This design was run with a modified .lib file in place of the original IHP SG13G2 PDK's. Gate delays, capacitances and power were changed (see the excerpt below), so these are not the results of the original IHP SG13G2. The PDK's .lef, .gds and wire RC files are unchanged.

==> src/rtl/writeback_regfile_pkg.sv <==
// Shared CPU definitions: opcode encodings, datapath defaults and the
// register-writing opcode predicate used by writeback, decode and hazard logic.
package cpu_pkg;

  localparam int DATA_W = 16;
  localparam int REG_AW = 3;
  localparam int RET_W  = 16;

  localparam logic [2:0] OP_ADD  = 3'b000;
  localparam logic [2:0] OP_ADDI = 3'b001;
  localparam logic [2:0] OP_NAND = 3'b010;
  localparam logic [2:0] OP_LUI  = 3'b011;
  localparam logic [2:0] OP_SW   = 3'b100;
  localparam logic [2:0] OP_LW   = 3'b101;
  localparam logic [2:0] OP_BEQ  = 3'b110;
  localparam logic [2:0] OP_JALR = 3'b111;

  function automatic logic writes_reg(input logic [2:0] opcode);
    return !(opcode == OP_SW || opcode == OP_BEQ);
  endfunction

endpackage

==> src/rtl/writeback_regfile_if.sv <==
// Memory-stage slot, decode read ports and writeback/status outputs of the
// writeback stage, grouped so producers and consumers bind one bundle.
interface writeback_regfile_if
  import cpu_pkg::*;
#(
  parameter int DW  = DATA_W,
  parameter int AW  = REG_AW,
  parameter int RW  = RET_W
);
  // No handshake: the slot is consumed every cycle; bubble_in marks an empty
  // slot and wb_valid announces a commit at the next rising edge.
  logic          bubble_in;
  logic [2:0]    opcode_in;
  logic [AW-1:0] tgt_in;
  logic [DW-1:0] result_in;
  logic [DW-1:0] mem_rdata;
  logic          halt_in;
  logic [AW-1:0] ra_addr;
  logic [AW-1:0] rb_addr;
  logic [DW-1:0] ra_data;
  logic [DW-1:0] rb_data;
  logic          wb_valid;
  logic [AW-1:0] wb_tgt;
  logic [DW-1:0] wb_data;
  logic          halted;
  logic [RW-1:0] retired;

  modport master (
    output bubble_in, opcode_in, tgt_in, result_in, mem_rdata, halt_in,
    output ra_addr, rb_addr,
    input  ra_data, rb_data, wb_valid, wb_tgt, wb_data, halted, retired
  );

  modport slave (
    input  bubble_in, opcode_in, tgt_in, result_in, mem_rdata, halt_in,
    input  ra_addr, rb_addr,
    output ra_data, rb_data, wb_valid, wb_tgt, wb_data, halted, retired
  );
endinterface

==> src/rtl/writeback_regfile_regfile_2r1w.sv <==
// Register storage with one write port and two combinational read ports;
// r0 reads zero and reads of the register being written see the new value.
module regfile_2r1w
  import cpu_pkg::*;
#(
  parameter int DW = DATA_W,
  parameter int AW = REG_AW
) (
  input  logic          clk,
  input  logic          rst,
  input  logic          i_we,
  input  logic [AW-1:0] i_waddr,
  input  logic [DW-1:0] i_wdata,
  input  logic [AW-1:0] i_ra_addr,
  input  logic [AW-1:0] i_rb_addr,
  output logic [DW-1:0] o_ra_data,
  output logic [DW-1:0] o_rb_data
);

  localparam int NREG = 2 ** AW;

  logic [DW-1:0] r_regs [NREG];

  always_ff @(posedge clk or posedge rst) begin
    if (rst) begin
      for (int i = 0; i < NREG; i++) r_regs[i] <= '0;
    end else if (i_we && (i_waddr != '0)) begin
      r_regs[i_waddr] <= i_wdata;
    end
  end

  // The zero check comes first so r0 stays zero even when bypassed.
  function automatic logic [DW-1:0] read_port(input logic [AW-1:0] addr,
                                              input logic          we,
                                              input logic [AW-1:0] waddr,
                                              input logic [DW-1:0] wdata,
                                              input logic [DW-1:0] stored);
    if (addr == '0)                 return '0;
    else if (we && (waddr == addr)) return wdata;
    else                            return stored;
  endfunction

  always_comb begin
    o_ra_data = read_port(i_ra_addr, i_we, i_waddr, i_wdata, r_regs[i_ra_addr]);
    o_rb_data = read_port(i_rb_addr, i_we, i_waddr, i_wdata, r_regs[i_rb_addr]);
  end

endmodule

==> src/rtl/writeback_regfile.sv <==
// Writeback stage: selects load data or ALU result, commits it to the register
// file, and tracks the sticky halt flag and the saturating retire counter.
module writeback_regfile
  import cpu_pkg::*;
#(
  parameter int DW = DATA_W,
  parameter int AW = REG_AW,
  parameter int RW = RET_W
) (
  input  logic clk,
  input  logic rst,
  writeback_regfile_if.slave bus
);

  logic          r_halted;
  logic [RW-1:0] r_retired;
  logic          w_live;
  logic          w_wb_valid;
  logic [DW-1:0] w_wb_data;

  // Load data is only routed through on LW so an undriven memory bus
  // cannot leak X into the writeback value.
  always_comb begin
    w_live     = !bus.bubble_in && !r_halted;
    w_wb_valid = w_live && !bus.halt_in && writes_reg(bus.opcode_in)
                 && (bus.tgt_in != '0);
    w_wb_data  = (bus.opcode_in == OP_LW) ? bus.mem_rdata : bus.result_in;
  end

  always_ff @(posedge clk or posedge rst) begin
    if (rst) begin
      r_halted  <= 1'b0;
      r_retired <= '0;
    end else if (w_live) begin
      if (bus.halt_in) r_halted <= 1'b1;
      if (r_retired != {RW{1'b1}}) r_retired <= r_retired + 1'b1;
    end
  end

  regfile_2r1w #(.DW(DW), .AW(AW)) u_rf (
    .clk       (clk),
    .rst       (rst),
    .i_we      (w_wb_valid),
    .i_waddr   (bus.tgt_in),
    .i_wdata   (w_wb_data),
    .i_ra_addr (bus.ra_addr),
    .i_rb_addr (bus.rb_addr),
    .o_ra_data (bus.ra_data),
    .o_rb_data (bus.rb_data)
  );

  assign bus.wb_valid = w_wb_valid;
  assign bus.wb_tgt   = bus.tgt_in;
  assign bus.wb_data  = w_wb_data;
  assign bus.halted   = r_halted;
  assign bus.retired  = r_retired;

endmodule

==> src/flat_wrapper.sv <==
// flat-port wrapper written by rule: the top's interface ports become plain ports
module writeback_regfile_flat import cpu_pkg::*;
#(
  parameter int DW = DATA_W,
  parameter int AW = REG_AW,
  parameter int RW = RET_W
)
  (clk, rst, bus_bubble_in, bus_opcode_in, bus_tgt_in, bus_result_in, bus_mem_rdata, bus_halt_in, bus_ra_addr, bus_rb_addr, bus_ra_data, bus_rb_data, bus_wb_valid, bus_wb_tgt, bus_wb_data, bus_halted, bus_retired);
  writeback_regfile_if #(.DW(DW), .AW(AW), .RW(RW)) bus_i ();
  input  logic clk;
  input  logic rst;
  input wire logic [$bits(bus_i.bubble_in)-1:0] bus_bubble_in;
  input wire logic [$bits(bus_i.opcode_in)-1:0] bus_opcode_in;
  input wire logic [$bits(bus_i.tgt_in)-1:0] bus_tgt_in;
  input wire logic [$bits(bus_i.result_in)-1:0] bus_result_in;
  input wire logic [$bits(bus_i.mem_rdata)-1:0] bus_mem_rdata;
  input wire logic [$bits(bus_i.halt_in)-1:0] bus_halt_in;
  input wire logic [$bits(bus_i.ra_addr)-1:0] bus_ra_addr;
  input wire logic [$bits(bus_i.rb_addr)-1:0] bus_rb_addr;
  output wire logic [$bits(bus_i.ra_data)-1:0] bus_ra_data;
  output wire logic [$bits(bus_i.rb_data)-1:0] bus_rb_data;
  output wire logic [$bits(bus_i.wb_valid)-1:0] bus_wb_valid;
  output wire logic [$bits(bus_i.wb_tgt)-1:0] bus_wb_tgt;
  output wire logic [$bits(bus_i.wb_data)-1:0] bus_wb_data;
  output wire logic [$bits(bus_i.halted)-1:0] bus_halted;
  output wire logic [$bits(bus_i.retired)-1:0] bus_retired;
  assign bus_i.bubble_in = bus_bubble_in;
  assign bus_i.opcode_in = bus_opcode_in;
  assign bus_i.tgt_in = bus_tgt_in;
  assign bus_i.result_in = bus_result_in;
  assign bus_i.mem_rdata = bus_mem_rdata;
  assign bus_i.halt_in = bus_halt_in;
  assign bus_i.ra_addr = bus_ra_addr;
  assign bus_i.rb_addr = bus_rb_addr;
  assign bus_ra_data = bus_i.ra_data;
  assign bus_rb_data = bus_i.rb_data;
  assign bus_wb_valid = bus_i.wb_valid;
  assign bus_wb_tgt = bus_i.wb_tgt;
  assign bus_wb_data = bus_i.wb_data;
  assign bus_halted = bus_i.halted;
  assign bus_retired = bus_i.retired;
  writeback_regfile #(.DW(DW), .AW(AW), .RW(RW)) u_core (.clk(clk), .rst(rst), .bus(bus_i));
endmodule
==> config.mk <==
export PLATFORM = ihp-sg13g2
export DESIGN_NAME = writeback_regfile_flat
export DESIGN_NICKNAME = d
export VERILOG_FILES = /design/src/rtl/writeback_regfile_pkg.sv /design/src/rtl/writeback_regfile_if.sv /design/src/rtl/writeback_regfile_regfile_2r1w.sv /design/src/rtl/writeback_regfile.sv /design/src/flat_wrapper.sv
export SDC_FILE = /design/constraint.sdc
export NUM_CORES = 1
export LEC_CHECK = 0
export ABC_AREA = 1
export BUFFER_PORTS_ARGS = -buffer_cell sg13g2_buf_2
export CORE_MARGIN = 30
export CORE_UTILIZATION = 52
export DETAILED_ROUTE_END_ITERATION = 8
export LIB_FILES = /design/modified/sg13g2_stdcell_typ_1p20V_25C.lib
export PLACE_DENSITY = 0.87
export SLEW_MARGIN = 20
export SYNTH_ARGS = -nofsm -noshare
export SYNTH_HDL_FRONTEND = slang
export SYNTH_SLANG_ARGS = --single-unit
==> constraint.sdc <==
create_clock -name clk -period 4.9 [get_ports clk]
set_clock_uncertainty 0.05 [all_clocks]
set_input_delay 0.245 -clock clk [delete_from_list [all_inputs] [get_ports clk]]
set_output_delay 0.245 -clock clk [all_outputs]
set_load 0.02 [all_outputs]
==> ihp-sg13g2_excerpts/config.mk <==
# Some lines of ihp-sg13g2/config.mk
# A value set with ?= is a default, which the design's own settings replace.
export DONT_USE_CELLS += \
sg13g2_lgcp_1 \
sg13g2_sighold \
sg13g2_slgcp_1 \
sg13g2_dfrbp_2
export CORE_MARGIN ?= 17.5
export PLACE_DENSITY ?= 0.65
export MIN_ROUTING_LAYER    ?= Metal2
export MAX_ROUTING_LAYER    ?= Metal5
==> ihp-sg13g2_excerpts/tech.lef <==
# Some lines of ihp-sg13g2/lef/sg13g2_tech.lef
LAYER Metal1
  TYPE ROUTING ;
  DIRECTION HORIZONTAL ;
  PITCH 0.42 ;
  WIDTH 0.16 ;
END Metal1
LAYER Metal2
  TYPE ROUTING ;
  DIRECTION VERTICAL ;
  PITCH 0.48 ;
  WIDTH 0.20 ;
END Metal2
LAYER Metal3
  TYPE ROUTING ;
  DIRECTION HORIZONTAL ;
  PITCH 0.42 ;
  WIDTH 0.20 ;
END Metal3
LAYER Metal4
  TYPE ROUTING ;
  DIRECTION VERTICAL ;
  PITCH 0.48 ;
  WIDTH 0.20 ;
END Metal4
LAYER Metal5
  TYPE ROUTING ;
  DIRECTION HORIZONTAL ;
  PITCH 0.42 ;
  WIDTH 0.20 ;
END Metal5
# Some lines of ihp-sg13g2/lef/sg13g2_stdcell.lef
SITE CoreSite
  CLASS CORE ;
  SIZE 0.48 BY 3.78 ;
END CoreSite
==> ihp-sg13g2_excerpts/setRC.tcl <==
# Some lines of ihp-sg13g2/setRC.tcl
# Resistance in kohm and capacitance in pF, per um of wire. Final timing uses extracted values instead.
set_layer_rc -layer Metal2 -resistance 2.53519E-03 -capacitance 1.69121E-04
set_layer_rc -layer Metal3 -resistance 1.54329E-03 -capacitance 1.82832E-04
set_layer_rc -layer Metal4 -resistance 6.31424E-04 -capacitance 1.66454E-04
set_layer_rc -layer Metal5 -resistance 6.84051E-04 -capacitance 8.57431E-05
set_wire_rc -signal -resistance 2.07259E-03 -capacitance 1.73072E-04
set_wire_rc -clock -resistance 2.48603E-03 -capacitance 1.44812E-04
==> ihp-sg13g2_excerpts/modified/cells.lib <==
/* modified .lib: these are not the original PDK's values */
/* An excerpt, not the whole library; the values are the modified ones that the flow read. It holds,
   for a selection of cell families, the type with the most total area after synthesis of the first
   run. It also covers part of the worst setup path after layout of the first run. Some of that
   path's arcs have their delay table, with only the index points near the path's slews and loads.
   Of an arc's conditions, only those that set its delay on the path are kept. Further tables are
   examples, with their first few index points only. Everything else is left out. */
/* /design/modified/sg13g2_stdcell_typ_1p20V_25C.lib (modified) */
library (sg13g2_stdcell_typ_1p20V_25C) {
  delay_model : table_lookup;
  capacitive_load_unit (1,pf);
  leakage_power_unit : "1pW";
  time_unit : "1ns";
  voltage_unit : "1V";
  input_threshold_pct_fall : 50;
  input_threshold_pct_rise : 50;
  nom_voltage : 1.2;
  output_threshold_pct_fall : 50;
  output_threshold_pct_rise : 50;
  slew_lower_threshold_pct_fall : 20;
  slew_lower_threshold_pct_rise : 20;
  slew_upper_threshold_pct_fall : 80;
  slew_upper_threshold_pct_rise : 80;
  power_lut_template (POWER_7x7ds1) {
    variable_1 : input_transition_time;
    variable_2 : total_output_net_capacitance;
  }
  lu_table_template (TIMING_DELAY_7x7ds1) {
    variable_1 : input_net_transition;
    variable_2 : total_output_net_capacitance;
  }
  power_lut_template (passive_POWER_7x1ds1) {
    variable_1 : input_transition_time;
  }
  cell (sg13g2_a21oi_1) {
    area : 9.072;
    cell_leakage_power : 170.571;
    pin (Y) {
      direction : "output";
      function : "!((A1*A2)+B1)";
      timing () {
        related_pin : "B1";
        timing_sense : negative_unate;
        timing_type : combinational;
        when : "(A1 * !A2)";
        cell_rise (TIMING_DELAY_7x7ds1) {
          index_1 ("0.0966, 0.174");
          index_2 ("0.001, 0.0234");
          values ( \
            "0.1115, 0.332466", \
            "0.137378, 0.384888" \
          );
        }
      }
    }
    pin (A1) {
      direction : "input";
      capacitance : 0.00295364;
      rise_capacitance : 0.0029262;
      fall_capacitance : 0.00298108;
    }
    pin (A2) {
      direction : "input";
      capacitance : 0.0029885;
      rise_capacitance : 0.0030339;
      fall_capacitance : 0.0029431;
    }
    pin (B1) {
      direction : "input";
      capacitance : 0.00282072;
      rise_capacitance : 0.00288982;
      fall_capacitance : 0.00275163;
    }
  }
  cell (sg13g2_and2_1) {
    area : 9.072;
    cell_leakage_power : 173.389;
    pin (X) {
      direction : "output";
      function : "(A*B)";
      timing () {
        related_pin : "A";
        timing_sense : positive_unate;
        timing_type : combinational;
        cell_rise (TIMING_DELAY_7x7ds1) {
          index_1 ("0.0186, 0.0966, 0.174");
          index_2 ("0.001, 0.0234, 0.039");
          values ( \
            "0.107402, 0.218833, 0.289632", \
            "0.159549, 0.272557, 0.343233", \
            "0.19377, 0.308116, 0.379158" \
          );
        }
      }
    }
    pin (A) {
      direction : "input";
      capacitance : 0.00259341;
      rise_capacitance : 0.00259526;
      fall_capacitance : 0.00259155;
    }
    pin (B) {
      direction : "input";
      capacitance : 0.00258684;
      rise_capacitance : 0.00264129;
      fall_capacitance : 0.00253239;
    }
  }
  cell (sg13g2_buf_1) {
    area : 7.2576;
    cell_leakage_power : 113.627;
    pin (X) {
      direction : "output";
      function : "A";
      timing () {
        related_pin : "A";
        timing_sense : positive_unate;
        timing_type : combinational;
        cell_rise (TIMING_DELAY_7x7ds1) {
          index_1 ("0.174, 0.3294");
          index_2 ("0.0234, 0.039, 0.0648");
          values ( \
            "0.218597, 0.274359, 0.366437", \
            "0.259461, 0.315118, 0.40678" \
          );
        }
      }
    }
    pin (A) {
      direction : "input";
      capacitance : 0.00237656;
      rise_capacitance : 0.00240737;
      fall_capacitance : 0.00234575;
    }
  }
  cell (sg13g2_dfrbpq_1) {
    area : 48.9888;
    cell_leakage_power : 510.516;
    pin (Q) {
      direction : "output";
      function : "IQ";
      timing () {
        related_pin : "CLK";
        timing_sense : non_unate;
        timing_type : rising_edge;
        cell_fall (TIMING_DELAY_7x7ds1) {
          index_1 ("0.0186, 0.0966, 0.174");
          index_2 ("0.001, 0.0234");
          values ( \
            "0.307027, 0.416145", \
            "0.381869, 0.491237", \
            "0.432182, 0.541493" \
          );
        }
      }
    }
    pin (CLK) {
      direction : "input";
      capacitance : 0.00312974;
      rise_capacitance : 0.00335537;
      fall_capacitance : 0.0028665;
      internal_power () {
        rise_power (passive_POWER_7x1ds1) {
          index_1 ("0.0186, 0.0966, 0.174");
          values ( \
            "0.00673855, 0.0065029, 0.00651901" \
          );
        }
      }
    }
    pin (D) {
      direction : "input";
      capacitance : 0.00160417;
      rise_capacitance : 0.00159277;
      fall_capacitance : 0.00161558;
    }
    pin (RESET_B) {
      direction : "input";
      capacitance : 0.00574793;
      rise_capacitance : 0.00575915;
      fall_capacitance : 0.00573857;
    }
    ff (IQ,IQN) {
      clear : "RESET_B'";
      clocked_on : "CLK";
      next_state : "D";
    }
  }
  cell (sg13g2_inv_1) {
    area : 5.4432;
    cell_leakage_power : 78.124;
    pin (Y) {
      direction : "output";
      function : "!(A)";
    }
    pin (A) {
      direction : "input";
      capacitance : 0.00266673;
      rise_capacitance : 0.00271486;
      fall_capacitance : 0.00261861;
    }
  }
  cell (sg13g2_inv_2) {
    area : 7.2576;
    pin (Y) {
      direction : "output";
      function : "!(A)";
      timing () {
        related_pin : "A";
        timing_sense : negative_unate;
        timing_type : combinational;
        cell_rise (TIMING_DELAY_7x7ds1) {
          index_1 ("0.0966, 0.174, 0.3294");
          index_2 ("0.001, 0.0468");
          values ( \
            "0.053525, 0.201478", \
            "0.0657091, 0.254567", \
            "0.0802541, 0.337218" \
          );
        }
      }
    }
    pin (A) {
      direction : "input";
      capacitance : 0.00527764;
      rise_capacitance : 0.00537205;
      fall_capacitance : 0.00518322;
    }
  }
  cell (sg13g2_mux2_1) {
    area : 18.144;
    cell_leakage_power : 192.144;
    pin (X) {
      direction : "output";
      function : "(!S*A0)+(S*A1)";
      timing () {
        related_pin : "A0";
        timing_sense : positive_unate;
        timing_type : combinational;
        cell_rise (TIMING_DELAY_7x7ds1) {
          index_1 ("0.0186, 0.0966");
          index_2 ("0.001, 0.0234");
          values ( \
            "0.136084, 0.257728", \
            "0.197257, 0.319473" \
          );
        }
      }
    }
    pin (A0) {
      direction : "input";
      capacitance : 0.00278055;
      rise_capacitance : 0.00282301;
      fall_capacitance : 0.00273808;
    }
    pin (A1) {
      direction : "input";
      capacitance : 0.00288461;
      rise_capacitance : 0.0029269;
      fall_capacitance : 0.00284232;
    }
    pin (S) {
      direction : "input";
      capacitance : 0.00505031;
      rise_capacitance : 0.00509659;
      fall_capacitance : 0.00500403;
    }
  }
  cell (sg13g2_nand2_1) {
    area : 7.2576;
    cell_leakage_power : 95.0574;
    pin (Y) {
      direction : "output";
      function : "!(A*B)";
      internal_power () {
        related_pin : "B";
        rise_power (POWER_7x7ds1) {
          index_1 ("0.0186, 0.0966");
          index_2 ("0.001, 0.0234, 0.039");
          values ( \
            "0.00140025, 0.00150616, 0.00148844", \
            "0.00129074, 0.00140844, 0.00141217" \
          );
        }
      }
    }
    pin (A) {
      direction : "input";
      capacitance : 0.00303023;
      rise_capacitance : 0.00307402;
      fall_capacitance : 0.00298643;
    }
    pin (B) {
      direction : "input";
      capacitance : 0.00312703;
      rise_capacitance : 0.00325083;
      fall_capacitance : 0.00300321;
    }
  }
  cell (sg13g2_nand3_1) {
    area : 9.072;
    pin (Y) {
      direction : "output";
      function : "!(A*B*C)";
      timing () {
        related_pin : "B";
        timing_sense : negative_unate;
        timing_type : combinational;
        cell_fall (TIMING_DELAY_7x7ds1) {
          index_1 ("0.3294, 0.6408, 1.263");
          index_2 ("0.001, 0.0234, 0.039, 0.0648");
          values ( \
            "0.158991, 0.410341, 0.546647, 0.757946", \
            "0.201572, 0.526266, 0.684425, 0.917636", \
            "0.263114, 0.699274, 0.898325, 1.17877" \
          );
        }
      }
    }
    pin (A) {
      direction : "input";
      capacitance : 0.00302376;
      rise_capacitance : 0.00306153;
      fall_capacitance : 0.00298599;
    }
    pin (B) {
      direction : "input";
      capacitance : 0.00315996;
      rise_capacitance : 0.00327066;
      fall_capacitance : 0.00304927;
    }
    pin (C) {
      direction : "input";
      capacitance : 0.00312813;
      rise_capacitance : 0.00325526;
      fall_capacitance : 0.00300099;
    }
  }
  cell (sg13g2_nor2_1) {
    area : 7.2576;
    cell_leakage_power : 67.9973;
    pin (Y) {
      direction : "output";
      function : "!(A+B)";
      timing () {
        related_pin : "B";
        timing_sense : negative_unate;
        timing_type : combinational;
        cell_rise (TIMING_DELAY_7x7ds1) {
          index_1 ("0.0186, 0.0966");
          index_2 ("0.0234, 0.039, 0.0648");
          values ( \
            "0.263578, 0.405024, 0.637707", \
            "0.319005, 0.460608, 0.694188" \
          );
        }
      }
    }
    pin (A) {
      direction : "input";
      capacitance : 0.00294946;
      rise_capacitance : 0.00292181;
      fall_capacitance : 0.0029771;
    }
    pin (B) {
      direction : "input";
      capacitance : 0.00283149;
      rise_capacitance : 0.00290299;
      fall_capacitance : 0.00275998;
    }
  }
  cell (sg13g2_o21ai_1) {
    area : 9.072;
    cell_leakage_power : 131.706;
    pin (Y) {
      direction : "output";
      function : "!((A1+A2)*B1)";
      timing () {
        related_pin : "A1";
        timing_sense : negative_unate;
        timing_type : combinational;
        cell_rise (TIMING_DELAY_7x7ds1) {
          index_1 ("0.0186, 0.0966");
          index_2 ("0.001, 0.0234");
          values ( \
            "0.116973, 0.391347", \
            "0.16686, 0.448056" \
          );
        }
      }
      internal_power () {
        related_pin : "B1";
        rise_power (POWER_7x7ds1) {
          index_1 ("0.0186, 0.0966");
          index_2 ("0.001, 0.0234, 0.039");
          values ( \
            "0.00158805, 0.00206962, 0.00206247", \
            "0.00144423, 0.0018483, 0.00188484" \
          );
        }
      }
    }
    pin (A1) {
      direction : "input";
      capacitance : 0.00310183;
      rise_capacitance : 0.00318705;
      fall_capacitance : 0.00301661;
    }
    pin (A2) {
      direction : "input";
      capacitance : 0.00307335;
      rise_capacitance : 0.00324534;
      fall_capacitance : 0.00290137;
    }
    pin (B1) {
      direction : "input";
      capacitance : 0.00295286;
      rise_capacitance : 0.00303565;
      fall_capacitance : 0.00287007;
    }
  }
  cell (sg13g2_xor2_1) {
    area : 14.5152;
    cell_leakage_power : 232.869;
    pin (X) {
      direction : "output";
      function : "(A^B)";
      timing () {
        related_pin : "A";
        timing_sense : non_unate;
        timing_type : combinational;
        cell_rise (TIMING_DELAY_7x7ds1) {
          index_1 ("0.0186, 0.0966, 0.174");
          index_2 ("0.001, 0.0234, 0.039");
          values ( \
            "0.0775186, 0.25168, 0.370964", \
            "0.115288, 0.295372, 0.415044", \
            "0.138402, 0.332152, 0.452825" \
          );
        }
      }
    }
    pin (A) {
      direction : "input";
      capacitance : 0.00499838;
      rise_capacitance : 0.00505788;
      fall_capacitance : 0.00493889;
    }
    pin (B) {
      direction : "input";
      capacitance : 0.00446798;
      rise_capacitance : 0.00453859;
      fall_capacitance : 0.00439737;
    }
  }
}
The following results are with the modified .lib, not the original.
; Yosys cells after proc, flatten, opt, wreduce, memory -nomap -nowiden
; Cells that the tools add are included.
; W data, S select, Z words.
[classes]
n_addsub = 1
multipliers = 0
n_div = 0
order_cmp = 4
n_eq_ne = 6
n_shift = 0
mux = 14
bitwise = 3
reduce_logical = 18
[ops]
columns = cell, n
row1 = $mux W16, 10
row2 = $bwmux W128, 1
row3 = $bmux W16 S3, 2
row4 = $demux W16 S3, 1
row5 = $add A16 B1 Y16 const B, 1
row6 = $ne A16 B16 Y1 const B, 1
row7 = $ge A4 B4 Y1 const B, 3
row8 = $not A3 Y4, 3
row9 = $eq A3 B3 Y1 const B, 3
row10 = $logic_and A1 B1 Y1, 8
row11 = $eq A3 B3 Y1, 2
row12 = $logic_not A3 Y1, 2
row13 = $logic_not A1 Y1, 4
row14 = $lt A4 B1 Y1 const B, 1
row15 = $reduce_and A2 Y1, 2
row16 = $reduce_bool A3 Y1, 1
row17 = $logic_or A1 B1 Y1, 1
[word_totals]
regBits = 145
latch_bits = 0
ram_bits = 0
romBits = 0
input_bits = 48
out_inout_bits = 69
wordCells = 56
memories = 0

; Longest topological paths before layout
; Gate-level depths: netlist of the first run.
[depth]
word_depth = 8
mapped_depth = 12
ltp_nobuf = 10

; Hierarchy
; Synthesis of the first run repeated with hierarchy kept, for this count alone.
[hier_totals]
cells_unflattened = 1185
area_unflattened_um2 = 15248.2
[modules_own_cells]
columns = mod, n_inst, cells_per_inst, area_each_um2, seq_area_each_um2
row1 = regfile_2r1w, 1, 1056, 13214.3, 5486.7
row2 = writeback_regfile, 1, 129, 2033.9, 832.8

; Worst setup path before layout of the first run
; OpenSTA, ideal clock, no wires.
[synth_timing]
path_kind = register to register
start = register u_core.r_retired[0] (netlist: u_core.bus.retired[0])
end = register u_core.r_retired[0] (netlist: u_core.bus.retired[0])
setup_ps = 283
arrival_ps = 2402
t_required_ps = 4567
setup_slack_ps = 2165
path_stages_with_launch = 12
n_path_buf = 2
period_less_slack_ps = 2735
path_cell_list = dfrbpq_1 > nand3_1 > nor2b_2 > nand4_1 > nor2b_2 > nand4_1 > nor2b_2 > nand4_1 > buf_4 > nand2_2 > buf_8 > xnor2_1
[synth_via]
elab_chain_len = 2
word_cells_on_any_way = 3
cone_classes = add/sub: 1 / eq/ne: 1 / reduce/logical: 1
[synth_lines]
columns = element, line_no
row1 = from (decl), writeback_regfile.sv:16  ; logic [RW-1:0] r_retired;
row2 = from (signal assigned), writeback_regfile.sv:36  ; if (r_retired != {RW{1'b1}}) r_retired <= r_retired + 1'b1;
row3 = "parallel branches: the longest is 2 deep, another holds $add A16 B1 Y16", -
; Parallel ways; which one is timed is not known.
; A chain may end at the register's enable or synchronous reset.

; Worst setup path in the final report of the first run
[layout_timing]
start = register u_core.r_halted (netlist: u_core.bus.halted)
end = output port bus_ra_data[7]
[layout_via]
elab_chain_len = 8
[layout_lines]
columns = element, line_no
row1 = from (decl), writeback_regfile.sv:15  ; logic r_halted;
row2 = from (signal assigned), writeback_regfile.sv:32  ; r_halted <= 1'b0;
row3 = from (signal assigned), writeback_regfile.sv:35  ; if (bus.halt_in) r_halted <= 1'b1;
row4 = $logic_not A1 Y1, writeback_regfile.sv:24  ; w_live = !bus.bubble_in && !r_halted;
row5 = $logic_and A1 B1 Y1, writeback_regfile.sv:24
row6 = $logic_and A1 B1 Y1 (2 in series), writeback_regfile.sv:25  ; w_wb_valid = w_live && !bus.halt_in && writes_reg(bus.opcode_in)
row7 = $logic_and A1 B1 Y1, writeback_regfile.sv:26  ; && (bus.tgt_in != '0);
row8 = $logic_and A1 B1 Y1, writeback_regfile_regfile_2r1w.sv:39  ; else if (we && (waddr == addr)) return wdata;
row9 = $mux W16, writeback_regfile_regfile_2r1w.sv:39
row10 = $mux W16, writeback_regfile_regfile_2r1w.sv:38  ; if (addr == '0) return '0;
row11 = to (decl), flat_wrapper.sv:20  ; output wire logic [$bits(bus_i.ra_data)-1:0] bus_ra_data;
; Every way passes these cells.

; Cells and area after synthesis of the first run, for the excerpt's cell types
[synth_cells_by_type]
columns = cell, n, total_area_um2
row1 = dfrbpq_1, 129, 6319.6
row2 = nand2_1, 212, 1538.6
row3 = o21ai_1, 111, 1007.0
row4 = mux2_1, 52, 943.5
row5 = a21oi_1, 99, 898.1
row6 = nand3_1, 96, 870.9
row7 = buf_1, 77, 558.8
row8 = nor2_1, 48, 348.4
row9 = inv_1, 60, 326.6
row10 = and2_1, 18, 163.3
row11 = xor2_1, 11, 159.7
row12 = inv_2, 1, 7.3
row13 = types not in the excerpt (16), 93, 1063.2
row14 = total, 1007, 14204.9

; Slew, load and delay along the final worst setup path of the first run
; Extracted parasitics: loads include the wires, and delays are computed at the effective capacitance, not at the whole load.
[layout_path_start]
path_kind = register to output
launch_clock_arrival_ns = 0.4979
[layout_arcs]
columns = cell, arc, edge_in_out, wire_delay_in_ns, input_transition_ns, fanout, output_load_pF, cell_delay_ns, out_arrival_ns
row1 = dfrbpq_1, CLK -> Q, rise -> fall, 0.0000, 0.0306, 3, 0.0112, 0.3679, 0.8658
row2 = nor2_1, B -> Y, fall -> rise, 0.0001, 0.0848, 7, 0.0301, 0.3715, 1.2374
row3 = nand3_1, B -> Y, rise -> fall, 0.0004, 0.4066, 5, 0.0278, 0.4780, 1.7158
row4 = a21oi_2, B1 -> Y, fall -> rise, 0.0009, 0.3782, 4, 0.0168, 0.2810, 1.9977
row5 = nand2_1, A -> Y, rise -> fall, 0.0002, 0.2223, 7, 0.0305, 0.3347, 2.3326
row6 = inv_2, A -> Y, fall -> rise, 0.0004, 0.2761, 7, 0.0303, 0.2244, 2.5574
row7 = buf_1, A -> X, rise -> rise, 0.0002, 0.1923, 7, 0.0359, 0.2676, 2.8251
row8 = buf_1, A -> X, rise -> rise, 0.0008, 0.1948, 7, 0.0325, 0.2562, 3.0821
row9 = buf_1, A -> X, rise -> rise, 0.0008, 0.1776, 8, 0.0319, 0.2496, 3.3326
row10 = a221oi_1, C1 -> Y, rise -> fall, 0.0002, 0.1741, 1, 0.0035, 0.1159, 3.4486
row11 = a21oi_1, B1 -> Y, fall -> rise, 0.0000, 0.1576, 1, 0.0046, 0.1711, 3.6198
row12 = buf_2, A -> X, rise -> rise, 0.0000, 0.1416, 1, 0.0257, 0.1872, 3.8070
[layout_path_end]
arrival_ns = 3.8075
t_required_ns = 4.6050
setup_slack_ns = 0.7975

The following results are with the modified .lib, not the original.
==> results of run 1 <==
==> logic make-up after synthesis <==
| kind of cell | after synthesis | synth area share, % |
|---|---|---|
| buffers and inverters | 146 | 7.012 |
| xor gates and xnor gates | 19 | 1.941 |
| AOI/OAI and AO/OA | 230 | 15.44 |
| DFF | 129 | 44.49 |
| and+or+nand+nor | 431 | 24.47 |
| muxes | 52 | 6.642 |
==> through the flow <==
step	instance area, sq um	total power, mW	hold slack (ns)	utilization, %	worst slack (ns)
2_1_floorplan	14210	1.443	0.4301	-	1.856
3_3_place_gp	15500	1.611	0.5154	57.92	1.567
3_5_place_dp	15500	1.637	0.5318	57.92	1.360
4_1_cts	17010	2.894	0.01326	63.57	0.8912
5_1_grt	17010	3.027	0.003805	63.57	0.4116
6_report	17010	2.896	0.03074	63.57	0.7975
==> placed cells by master, fill, tap and decap left out, drive strengths merged <==
master and n:
a21o 1, a21oi 100, a221oi 18, and2 18, buf 290, dfrbpq 129, inv 61, mux2 52
nand2 213, nand2b 23, nand3 96, nand3b 1, nand4 5, nor2 48, nor2b 19, nor3 5
nor4 3, o21ai 111, xnor2 8, xor2 11
==> how the worst min path moves through the flow <==
stage	slack [ns]	cells past startpoint	startpoint	end
3_3_place_gp	0.52	1	u_core.bus.halted$_DFFE_PP0P_	u_core.bus.halted$_DFFE_PP0P_
2_1_floorplan	0.43	1	bus_halt_in	u_core.bus.halted$_DFFE_PP0P_
4_1_cts	0.01	2	bus_halt_in	u_core.bus.halted$_DFFE_PP0P_
6_report	0.03	2	bus_halt_in	u_core.bus.halted$_DFFE_PP0P_
5_1_grt	0.004	2	bus_halt_in	u_core.bus.halted$_DFFE_PP0P_
3_5_place_dp	0.53	2	bus_halt_in	u_core.bus.halted$_DFFE_PP0P_
==> routing by layer <==
layer   share of wire (%)  GRT usage (%)
Metal5               0.50              0
Metal4                6.9         0.5848
Metal3                 45          14.75
Metal2                 47          21.11
==> flip-flops by register name, indices dropped and copies added, names as in the netlist <==
signal              flops
u_core.bus.halted       1
u_core.bus.retired     16
u_core.u_rf.r_regs    112
==> where the power goes <==
group,internal (mW),total (mW),switching [mW]
Combinational,0.170,0.497,0.327
Sequential,1.05,1.15,0.101
Clock,0.839,1.25,0.412
Total,2.05,2.90,0.840
==> area by class of cell <==
type,count,share of cell area (%)
multi-input cells,732,40.50
clock buffers,50,8.895
flip-flops and latches,129,37.15
repair buffers,240,11.49
inverters,61,1.973
==> results.md, run 1 <==
- For this run, the leading register cell type out of synthesis is sg13g2_dfrbpq_1.
- STA classifies the critical path startpoint as a flip-flop.
- Together, buffers and inverters on the worst path number 5.
- The critical path class is reg2out.
- The standby leakage power is about 650 nW.
- The number of nets at the end of the flow is roughly 1.3k.
- The share of the synthesized area in the top cell type is 44.49%.
- The worst-case headroom to the max-slew limit is ~55%.
- The first global-routing pass estimated 52570 um of wire.
- The floorplan has 43 rows.
- The sort of element at the end of the critical path is a primary output.
- Detailed placement ended at an HPWL of between 20000 and 30000 um.
- The most critical setup path has its endpoint at bus_ra_data[7].
- The cell area after synthesis is 14200 sq um.
- The number of buffers added for setup after CTS is 0.
- The die area is 50750 sq um.
- The count of pins over their slew limit came to 0.
- The worst hold path class is in2reg.
- In this run the register-to-register setup slack is between 1 and 1.5 ns.
- By instance count, the cell type seen most on the critical path is sg13g2_buf_1.
- The number of global-route vias before repair is ~7.4k.
- The hold violation count in the final report is 0.
- The required time at the worst-slack endpoint is 4.61 ns.
- Dividing total power by cell area gives a power density of around 170 nW/um^2.
- Data arrives at the worst endpoint at 3.81 ns.
- The initial antenna violation count was 0.
- The average instance area after synthesis is 14.11 sq um.
- Synthesis produced 1007 cells.
- The flop and latch count out of synthesis is 129.
- From bottom edge to top edge, the die measures between 200 and 250 um.
- Setup repair after global routing left no endpoint under its margin.
- The number of vias per cell after detailed routing is 6.423.
- After detailed routing, the wire length on Metal2 is roughly 16000 um.
- The tree is rooted in a sg13g2_buf_8.
- The width of the die is 225.3 um.
- The number of cells traversed by the worst register-to-register path is 7.
- The sequential cell area is 6320 sq um.
- For the pin with the worst max-slew slack, the measured transition is 1.119 ns.
- Sorting the synthesized cells by how often they occur yields sg13g2_nand2_1, sg13g2_dfrbpq_1, sg13g2_o21ai_1.
- The DRC marker count from the first detailed-route iteration is 540.
- Across all layers, the routed design uses 7785 vias.
- CTS built an H-tree with a depth of 5.
- The sequential element share of the synthesized area is 44.49%.
- The tap cell instance count is 0.
- The number of max-fanout violations in the final report is 1.
- The filler cell count in the final layout is 1351.
- The number of iterations in the first detailed-routing pass is 4.
- The minimum clock period after layout is 4.103 ns.
- The clock-pin slew reported for the worst setup and hold paths after clock tree synthesis is around 0.03 ns.
- The count of antenna diodes in the layout is 0.
- In this run, post-CTS repair resized a total of 0 instances.
- The signal on the critical path passes through nor2_1 > nand3_1 > a21oi_2 > nand2_1 > inv_2 > buf_1 > buf_1 > buf_1 > a221oi_1 > a21oi_1 > buf_2.
- The endpoint identified for the worst register-to-register timing path is u_core.u_rf.r_regs[93]$_DFFE_PP0P_.
- Once the floorplan was initialized, standard cells occupied 53.08% of the core.
- The most frequent cell after synthesis is sg13g2_nand2_1.
- The share of final-layout standard cells stronger than drive strength 1 is 14.44%.
- The Metal3 routed wirelength is 15660 um.
- The clock passes through at most 3 buffers.
- The post-detailed-route count of antenna-violating nets is 0.
- The synthesis-to-layout area growth is 19.76%.
- During placement, the flow inserted port buffers numbering ~120.
- The highest clock rate is 243.8 MHz.
- The checks that failed: fanout limit.
- The count of endpoints failing setup in the final report is 0.
- The final instance count without filler cells is 1212.
- The DRC violation count after routing is 0.
- The core region is between 20000 and 30000 sq um.
- Global routing finished with a remaining overflow of 0.
- During I/O placement, the number of pins put on the boundary was 117.
- The CTS tree is done.
- The post-placement cell count is between 1k and 1.5k.
- The kind of cell with the highest combined delay along the critical path is buffers and inverters.
- The number of nets in the synthesized netlist is between 1k and 1.5k.
- The number of clock buffers inserted by TritonCTS is 49.
- The largest total area in the synthesized netlist belongs to sg13g2_dfrbpq_1.
- Across the run, the number of max-cap violations was 0.
- Detailed routing placed a total of 2398 um of wire on Metal4.
- Counting distinct cell types in the post-synthesis netlist gives 28.
- The final clock period utilization by the worst path is between 80% and 90%.
- The largest net degree at the start of global routing is 17.
- Clock tree synthesis found a total of 129 sinks.
- The total detailed-routing wirelength is 34610 um.
- The insertion delay to the later sink of the worst-skew pair is 0.50 ns.
- The maximum resistive drop on vdd is 6569 uV.
- In the final layout, the multi-input gates occupy 6889 sq um.
- The flow ran to the end, but the final reports show violations.
- The largest single stage delay on the critical path is roughly 0.48 ns.
- By area the synthesized netlist is led by sg13g2_dfrbpq_1, sg13g2_nand2_1, sg13g2_o21ai_1, sg13g2_mux2_1, sg13g2_a21oi_1.
- Counting buffers and inverters, the worst setup path is 11 cells deep.
- In this run the critical register-to-register path is launched from u_core.bus.halted$_DFFE_PP0P_.
- The routability congestion estimate is around 0.56.
- Summed over all failing endpoints, the final setup total negative slack is 0 ns.
- The hold buffer count at CTS is 0.
- The number of warnings printed during yosys synthesis is 1.
- The global routing usage summed across all routing layers is under 10%.
- The critical path starts at u_core.bus.halted$_DFFE_PP0P_.
- The average detailed-routed wire length per instance is between 20 and 30 um.
- Among all stages on the critical path, the largest delay is contributed by sg13g2_nand3_1.
- The peak fanout along the critical path is 8.
Note: power is estimated with default switching activity, not from simulation.
==> run 2: changes to the inputs <==
--- a/config.mk
+++ b/config.mk
@@ -8,10 +8,10 @@
 export ABC_AREA = 1
 export BUFFER_PORTS_ARGS = -buffer_cell sg13g2_buf_2
 export CORE_MARGIN = 30
-export CORE_UTILIZATION = 52
+export CORE_UTILIZATION = 58
 export DETAILED_ROUTE_END_ITERATION = 8
 export LIB_FILES = /design/modified/sg13g2_stdcell_typ_1p20V_25C.lib
-export PLACE_DENSITY = 0.87
+export PLACE_DENSITY = 0.91
 export SLEW_MARGIN = 20
 export SYNTH_ARGS = -nofsm -noshare
 export SYNTH_HDL_FRONTEND = slang
==> constraint.sdc (replaced) <==
create_clock -name clk -period 4.1 [get_ports clk]
set_clock_uncertainty 0.05 [all_clocks]
set_input_delay 0.205 -clock clk [delete_from_list [all_inputs] [get_ports clk]]
set_output_delay 0.205 -clock clk [all_outputs]
set_load 0.02 [all_outputs]
The following results are with the modified .lib, not the original.
==> results.md, run 2 (same netlist as run 1, synthesis figures left out) <==
- The post-detailed-route count of antenna-violating nets is 0 (unchanged).
- The tap cell instance count came to 0 (unchanged).
- The setup TNS was 0 ns (unchanged).
- The total power per unit cell area is 204.9 nW/um^2 (+20%).
- The source of the worst register-to-register timing path is u_core.bus.retired[0]$_DFFE_PP0P_.
- The wire length of the first global-routing pass is 55210 um (+5.0%).
- The post-cts gate resize count came to 0 (unchanged).
- The clock-pin slew reported for the worst setup and hold paths after clock tree synthesis is 0.03 ns (about the same).
- The count of pins over their slew limit is 0 (unchanged).
- The reg-to-reg setup timing slack is 0.73 ns (-0.56 ns).
- The Metal3 routed wirelength is 16040 um (+2.4%).
- Timing would allow up to 265.2 MHz.
- The insertion delay to the later sink of the worst-skew pair was 0.50 ns (about the same).
- Tracing the worst setup path back leads to its startpoint at u_core.bus.halted$_DFFE_PP0P_.
- The wire length on Metal2 is 17130 um (+4.6%).
- The flip-flop count of the largest register after layout is 112 (unchanged).
- The initial cell density of the core was 58.75% (+5.7 points).
- The required time at the worst-slack endpoint is 3.85 ns (-0.76 ns).
- The number of buffers between clock root and the deepest sink came to 3 (unchanged).
- The worst hold margin was 0.1393 ns (+0.1086 ns).
- The final reports fail on fanout limit.
- The sort of element at the end of the critical path is a primary output.
- The width of the die is 216.5 um (-3.9%).
- The DRC violation count after routing was 0 (unchanged).
- The total number of H-tree levels is 5 (unchanged).
- The number of clock buffers inserted by TritonCTS is 49 (unchanged).
- The total detailed-routing wirelength is 36540 um (+5.6%).
- The synthesis-to-layout area growth is 20.25%.
- Setup repair after global routing left no endpoint under its margin.
- The Metal4 layer wire length in the routed design came to 3280 um (+37%).
- The most frequent standard cell in the layout excluding fill and tap cells is sg13g2_nand2_1.
- The number of nets at the end of the flow is 1268 (+0.56%).
- The DRC marker count from the first detailed-route iteration is 747 (+38%).
- The number of max-fanout violations in the final report is 1 (unchanged).
- The number of maximum-capacitance constraint violations is 0 (unchanged).
- The number of iterations in the first detailed-routing pass was 5 (+1).
- The number of clock sinks seen by CTS was 129 (unchanged).
- The final clock period utilization by the worst path is 91.96%.
- The core box area was 24180 sq um (-9.7%).
- The hold violation count in the final report came to 0 (unchanged).
- The top-level I/O count is 117 (unchanged).
- The tightest min-delay check is of the in2reg type.
- The number of global-route vias before repair was 7686 (+3.4%).
- The aggregate global routing overflow was 0 (unchanged).
- The chip height came to 216.5 um (-3.9%).
- The flow ran to the end, but the final reports show violations.
- The initial antenna violation count is 0 (unchanged).
- The arrival time reported for the critical path endpoint is 3.52 ns (-0.29 ns).
- The peak fanout along the critical path was 8 (unchanged).
- The end of the worst register-to-register path is u_core.bus.retired[0]$_DFFE_PP0P_.
- The count of endpoints failing setup in the final report came to 0 (unchanged).
- The total number of placement rows is 41 (-4.7%).
- The cell sitting at the root of the clock tree is a sg13g2_buf_8.
- The share of final-layout standard cells stronger than drive strength 1 is 14.77% (+0.33 points).
- The critical path class is reg2out.
- The total of buffers placed on input and output ports is 116 (unchanged).
- The average detailed-routed wire length per instance came to 29.98 um (+5.0%).
- The overall via count from detail_route is 8143 (+4.6%).
- Counting flops per register, the top entry is u_core.u_rf.r_regs.
- Following the worst setup path forward leads to its endpoint at bus_ra_data[7].
- The routability congestion estimate is 0.5496 (-1.8%).
- The maximum resistive drop on vdd is 3919 uV (-40%).
- The critical path startpoint category is a flip-flop.
- The worst-case headroom to the max-slew limit is 62.82% (+7.4 points).
- The count of antenna diodes in the layout was 0 (unchanged).
- The global routing usage summed across all routing layers is 9.987% (+1.1 points).
- The standby leakage power is 532.5 nW (-19%).
- The detailed placer's ending HPWL came to 26790 um (-2.0%).
- The number of cells traversed by the worst register-to-register path is 10 (+3).
- The worst path needs 3.770 ns of the cycle, external delays included.
- The largest net degree at the start of global routing is 17 (unchanged).
- The number of vias per cell after detailed routing is 6.680 (+4.0%).
- The library cells used most frequently in the layout, excluding fill and tap cells, are sg13g2_nand2_1, sg13g2_dfrbpq_1, sg13g2_buf_1.
- TritonCTS built the clock tree.
- The die area is 46870 sq um (-7.6%).
- The total power draw came to 3.499 mW (+21%).
- The transition time of the tightest slew-check pin is 0.9323 ns (-0.1862 ns).
## run 2: area by class of cell
type	count	area, sq um
clock buffer	50	1513
inverter	61	335.7
fill	1065	7096
timing repair buffer	247	2023
sequential	129	6320
multi-input combinational	732	6889
## run 2: report_power, final
part	switching [mW]	internal [mW]
clock	0.514	1.00
combinational	0.404	0.204
sequential	0.124	1.25
total	1.04	2.46
## run 2: per-stage QoR
step | setup slack, ns | instance area (sq um) | cells | util (%)
6_report | 0.3296 | 17080 | 1219 | 70.65
5_1_grt | 0.04191 | 17080 | 1219 | 70.65
3_3_place_gp | 0.9561 | 15550 | 1168 | 64.32
4_1_cts | 0.4001 | 17080 | 1219 | 70.65
2_1_floorplan | 1.096 | 14210 | 1007 | -
3_5_place_dp | 0.7691 | 15550 | 1168 | 64.32
## run 2: worst max-delay path, cell delays in order, from the launching register on
cell and delay [ns]:
sg13g2_dfrbpq_1 0.37, sg13g2_nor2_1 0.30, sg13g2_nand3_1 0.47, sg13g2_a21oi_2 0.27, sg13g2_nand2_1 0.37, sg13g2_inv_2 0.26
sg13g2_buf_1 0.28, sg13g2_buf_1 0.25, sg13g2_a221oi_1 0.11, sg13g2_a21oi_1 0.16, sg13g2_buf_2 0.18
## run 2: worst min-delay path by stage
stage | start | end | slack [ns] | cells after the start
finish | bus_bubble_in | u_core.bus.halted$_DFFE_PP0P_ | 0.14 | 3
detailed placement | bus_halt_in | u_core.bus.halted$_DFFE_PP0P_ | 0.50 | 2
floorplan | bus_halt_in | u_core.bus.halted$_DFFE_PP0P_ | 0.39 | 1
global route | bus_bubble_in | u_core.bus.halted$_DFFE_PP0P_ | 0.13 | 3
CTS | bus_bubble_in | u_core.bus.halted$_DFFE_PP0P_ | 0.12 | 3
global placement | bus_halt_in | u_core.bus.halted$_DFFE_PP0P_ | 0.50 | 2
## run 2: timing repair
action,4_1_cts,5_1_grt
hold buffers,1,0
endpoints found under the hold margin,1,0
setup buffers,0,0
## run 2: metal layers
layer / share of wire (%) / vias up / track usage (%)
Metal5: 0.24 / - / 0
Metal4: 9.0 / 10 / 0.4771
Metal3: 44 / 570 / 15.72
Metal2: 47 / 3670 / 24.76
Metal1: - / 3893 / -
==> run 3: changes to the inputs <==
--- a/config.mk
+++ b/config.mk
@@ -5,7 +5,6 @@
 export SDC_FILE = /design/constraint.sdc
 export NUM_CORES = 1
 export LEC_CHECK = 0
-export ABC_AREA = 1
 export BUFFER_PORTS_ARGS = -buffer_cell sg13g2_buf_2
 export CORE_MARGIN = 30
 export CORE_UTILIZATION = 58
The following results are with the modified .lib, not the original.
==> results.md, run 3 <==
- The flow ran to the end, but the final reports show violations.
- The checks that failed: fanout limit.
- The core box area is 24250 sq um (+0.31%).
- The chip height came to 217.1 um (+0.29%).
- The width of the die is 217.1 um (+0.29%).
- The most frequent standard cell in the layout excluding fill and tap cells is sg13g2_dfrbpq_1.
- The count of endpoints failing setup in the final report is 0 (unchanged).
- The final clock period utilization by the worst path was 85.81% (-6.2 points).
- The maximum resistive drop on vdd is 1518 uV (-61%).
- The path class of the tightest hold or removal check is in2reg.
- The total area of multi-input combinational cells came to 6862 sq um (-0.40%).
- The filler cell count in the final layout is 1005 (-5.6%).
- The register with the most flip-flops in the final layout is u_core.u_rf.r_regs.
- The die area was 47140 sq um (+0.57%).
- The global routing usage summed across all routing layers is 9.732% (-0.25 points).
- The share of the synthesized area in compound gates (AO/OA/AOI/OAI) came to 15.47% (+0.023 points).
- The number of buffers between clock root and the deepest sink was 3 (unchanged).
- The number of nets at the end of the flow came to 1005 (-21%).
- The wire length of the first global-routing pass is 53090 um (-3.8%).
- The last element of the critical path is bus_ra_data[8].
- The highest clock rate is 284.2 MHz (+7.2%).
- The share of the synthesized area in the top cell type is 44.14% (-0.35 points).
- The total number of placement rows was 41 (unchanged).
- The initial cell density of the core was 59.04% (+0.28 points).
- The minimum clock period after layout is 3.518 ns (-0.2524 ns).
- The largest net degree at the start of global routing came to 17 (unchanged).
- The peak fanout along the critical path is 7 (-1).
- The routability congestion estimate is 0.5376 (-2.2%).
- The share of synthesized area spent on multiplexers came to 16.88% (+10 points).
- The startpoint identified for the worst register-to-register timing path is u_core.bus.halted$_DFFE_PP0P_.
- The standby leakage power is 565.5 nW (+6.2%).
- The highest metal layer with signal wires is Metal5.
- The total power per unit cell area is 176.6 nW/um^2 (-14%).
- TritonCTS built the clock tree.
- The number of global-route vias before repair is 6875 (-11%).
- The overall via count from detail_route was 7125 (-13%).
- The flop and latch count out of synthesis is 129 (unchanged).
- The count of antenna diodes in the layout is 0 (unchanged).
- The most common cell in the synthesized netlist is sg13g2_dfrbpq_1.
- The DRC violation count after routing came to 0 (unchanged).
- The number of vias per cell after detailed routing is 7.453 (+12%).
- The sort of element at the end of the critical path is a primary output.
- The flip-flop count of the largest register after layout came to 112 (unchanged).
- The number of warnings printed during yosys synthesis is 1 (unchanged).
- The most used flip-flop cell after synthesis is sg13g2_dfrbpq_1.
- The reg-to-reg setup timing slack came to 1.08 ns (+0.35 ns).
- The insertion delay to the later sink of the worst-skew pair is 0.49 ns (about the same).
- The synthesis-to-layout area growth is 16.53%.
- The setup TNS is 0 ns (unchanged).
- The aggregate global routing overflow is 0 (unchanged).
- The number of iterations in the first detailed-routing pass is 6 (+1).
- The total number of H-tree levels was 5 (unchanged).
- The required time at the worst-slack endpoint was 3.85 ns (about the same).
- The post-placement cell count came to 905 (-23%).
- The final instance count without filler cells came to 956 (-22%).
- The top-level I/O count is 117 (unchanged).
- The gate count after technology mapping was 765 (-24%).
- The transition time of the tightest slew-check pin is 0.8907 ns (-0.04164 ns).
- The arrival time reported for the critical path endpoint is 3.26 ns (-0.26 ns).
- The detailed placer's ending HPWL was 24790 um (-7.5%).
- The count of pins over their slew limit was 0 (unchanged).
- The number of cells traversed by the worst register-to-register path is 6 (-4).
- The worst setup path is of the reg2out kind.
- The hold violation count in the final report is 0 (unchanged).
- The critical path startpoint category is a flip-flop.
- The Metal3 routed wirelength came to 13690 um (-15%).
- The end of the worst register-to-register path is u_core.u_rf.r_regs[54]$_DFFE_PP0P_.
- The DRC marker count from the first detailed-route iteration is 736 (-1.5%).
- The share of final-layout standard cells stronger than drive strength 1 is 30.96% (+16 points).
- The wire length on Metal2 is 18350 um (+7.1%).
- Sorting the synthesized cells by area gives the leading types as sg13g2_dfrbpq_1, sg13g2_mux4_1, sg13g2_mux2_1, sg13g2_o21ai_1, sg13g2_a21oi_2.
- The tap cell instance count is 0 (unchanged).
- The number of clock buffers inserted by TritonCTS is 49 (unchanged).
- The commonest cells after synthesis are sg13g2_dfrbpq_1, sg13g2_nand2_1, sg13g2_o21ai_1.
- The number of max-fanout violations in the final report is 1 (unchanged).
- The total of buffers placed on input and output ports is 116 (unchanged).
- The net count after synthesis is 813 (-23%).
- The parity-gate share of the synthesized area counting xor and xnor cells is 1.419% (-0.52 points).
- The library cell occupying the most area in the post-synthesis netlist is sg13g2_dfrbpq_1.
- The sequential element share of the synthesized area was 44.14% (-0.35 points).
- The average instance area after synthesis came to 18.72 sq um (+33%).
- The initial antenna violation count is 0 (unchanged).
- The beginning of the critical path is u_core.bus.halted$_DFFE_PP0P_.
- In this run the clock root is driven by a sg13g2_buf_8.
- The simple-gate area share of the yosys netlist is 14.16% (-10 points).
- Leaving out fill and tap cells, the most frequent cells in the layout are sg13g2_dfrbpq_1, sg13g2_buf_2, sg13g2_nand2_1.
- The distinct cell type count after synthesis was 33 (+18%).
- The clock-pin slew reported for the worst setup and hold paths after clock tree synthesis came to 0.03 ns (about the same).
- The Metal4 layer wire length in the routed design is 3697 um (+13%).
- The sequential cell area is 6320 sq um (unchanged).
- The average detailed-routed wire length per instance is 37.42 um (+25%).
- The number of maximum-capacitance constraint violations came to 0 (unchanged).
- The cell area after synthesis was 14320 sq um (+0.79%).
- The post-detailed-route count of antenna-violating nets is 0 (unchanged).
- The worst-case headroom to the max-slew limit came to 64.48% (+1.7 points).
- The total detailed-routing wirelength was 35780 um (-2.1%).
- Setup repair after global routing left no endpoint under its margin.
- The number of clock sinks seen by CTS came to 129 (unchanged).
- The startpoint of the most critical hold path is bus_bubble_in.
- The largest family of logic cells by synthesized area is multiplexers.
==> run 3: changes by cell type after synthesis, sizes merged, moves of 14 or more <==
cell,previous run,this run
nand2,213,102
nand3,96,5
inv,61,25
mux2,52,66
a21oi,100,67
a22oi,0,33
a221oi,18,0
nand2b,23,4
mux4,0,32
==> run 3: timing repair <==
action                    4_1_cts  5_1_grt
hold endpoints to repair        1        0
resized for setup               0        0
setup buffers                   0        0
hold buffers                    1        0
==> run 3: cell type report <==
cell class                 instances  area share [%]
multi-input combinational        538           41.13
sequential                       129           37.88
timing repair buffer             214           10.73
clock buffer                      50           9.070
inverter                          25           1.185
==> run 3: report_power, final <==
group | total [mW] | switching [mW] | internal, mW
Sequential | 1.13 | 0.0478 | 1.09
Clock | 1.51 | 0.512 | 1.00
Combinational | 0.299 | 0.190 | 0.109
==> run 3: worst min path at each step <==
stage	end	slack, ns	cells after the start
6_report	u_core.bus.halted$_DFFE_PP0P_	0.08	3
5_1_grt	u_core.bus.halted$_DFFE_PP0P_	0.07	3
4_1_cts	u_core.bus.halted$_DFFE_PP0P_	0.05	3
3_5_place_dp	u_core.bus.retired[12]$_DFFE_PP0P_	0.50	1
3_3_place_gp	u_core.bus.retired[12]$_DFFE_PP0P_	0.49	1
2_1_floorplan	u_core.bus.halted$_DFFE_PP0P_	0.39	1
==> run 3: worst max-delay path: stages, from the launching register on <==
cell	delay [ns]
sg13g2_dfrbpq_1	0.43
sg13g2_or3_1	0.44
sg13g2_nor4_2	0.30
sg13g2_o21ai_1	0.45
sg13g2_buf_1	0.33
sg13g2_buf_1	0.29
sg13g2_mux2_1	0.36
sg13g2_buf_2	0.18
==> run 3: cell families after synthesis <==
kind of cell,Yosys count
compound gates,201
simple gates,225
xor+xnor,14
buf+inv,98
flops,129
mux,98
==> run 3: layer usage <==
metal   GRT usage [%]  up-vias
Metal3          13.19      540
Metal4          1.479        5
Metal5              0        -
Metal2          25.81     3358
Metal1              -     3222
==> run 3: per-stage QoR <==
step	power [mW]	cell area (sq um)	worst slack [ns]	hold slack, ns	util, %
after global placement	1.413	15150	1.267	0.4923	62.49
after CTS	2.935	16680	0.5856	0.05066	68.79
after global routing	3.027	16680	0.4312	0.06890	68.79
final	2.947	16680	0.5819	0.07586	68.79
after floorplan	1.325	14320	1.096	0.3893	-
after detailed placement	1.424	15150	1.158	0.4972	62.49
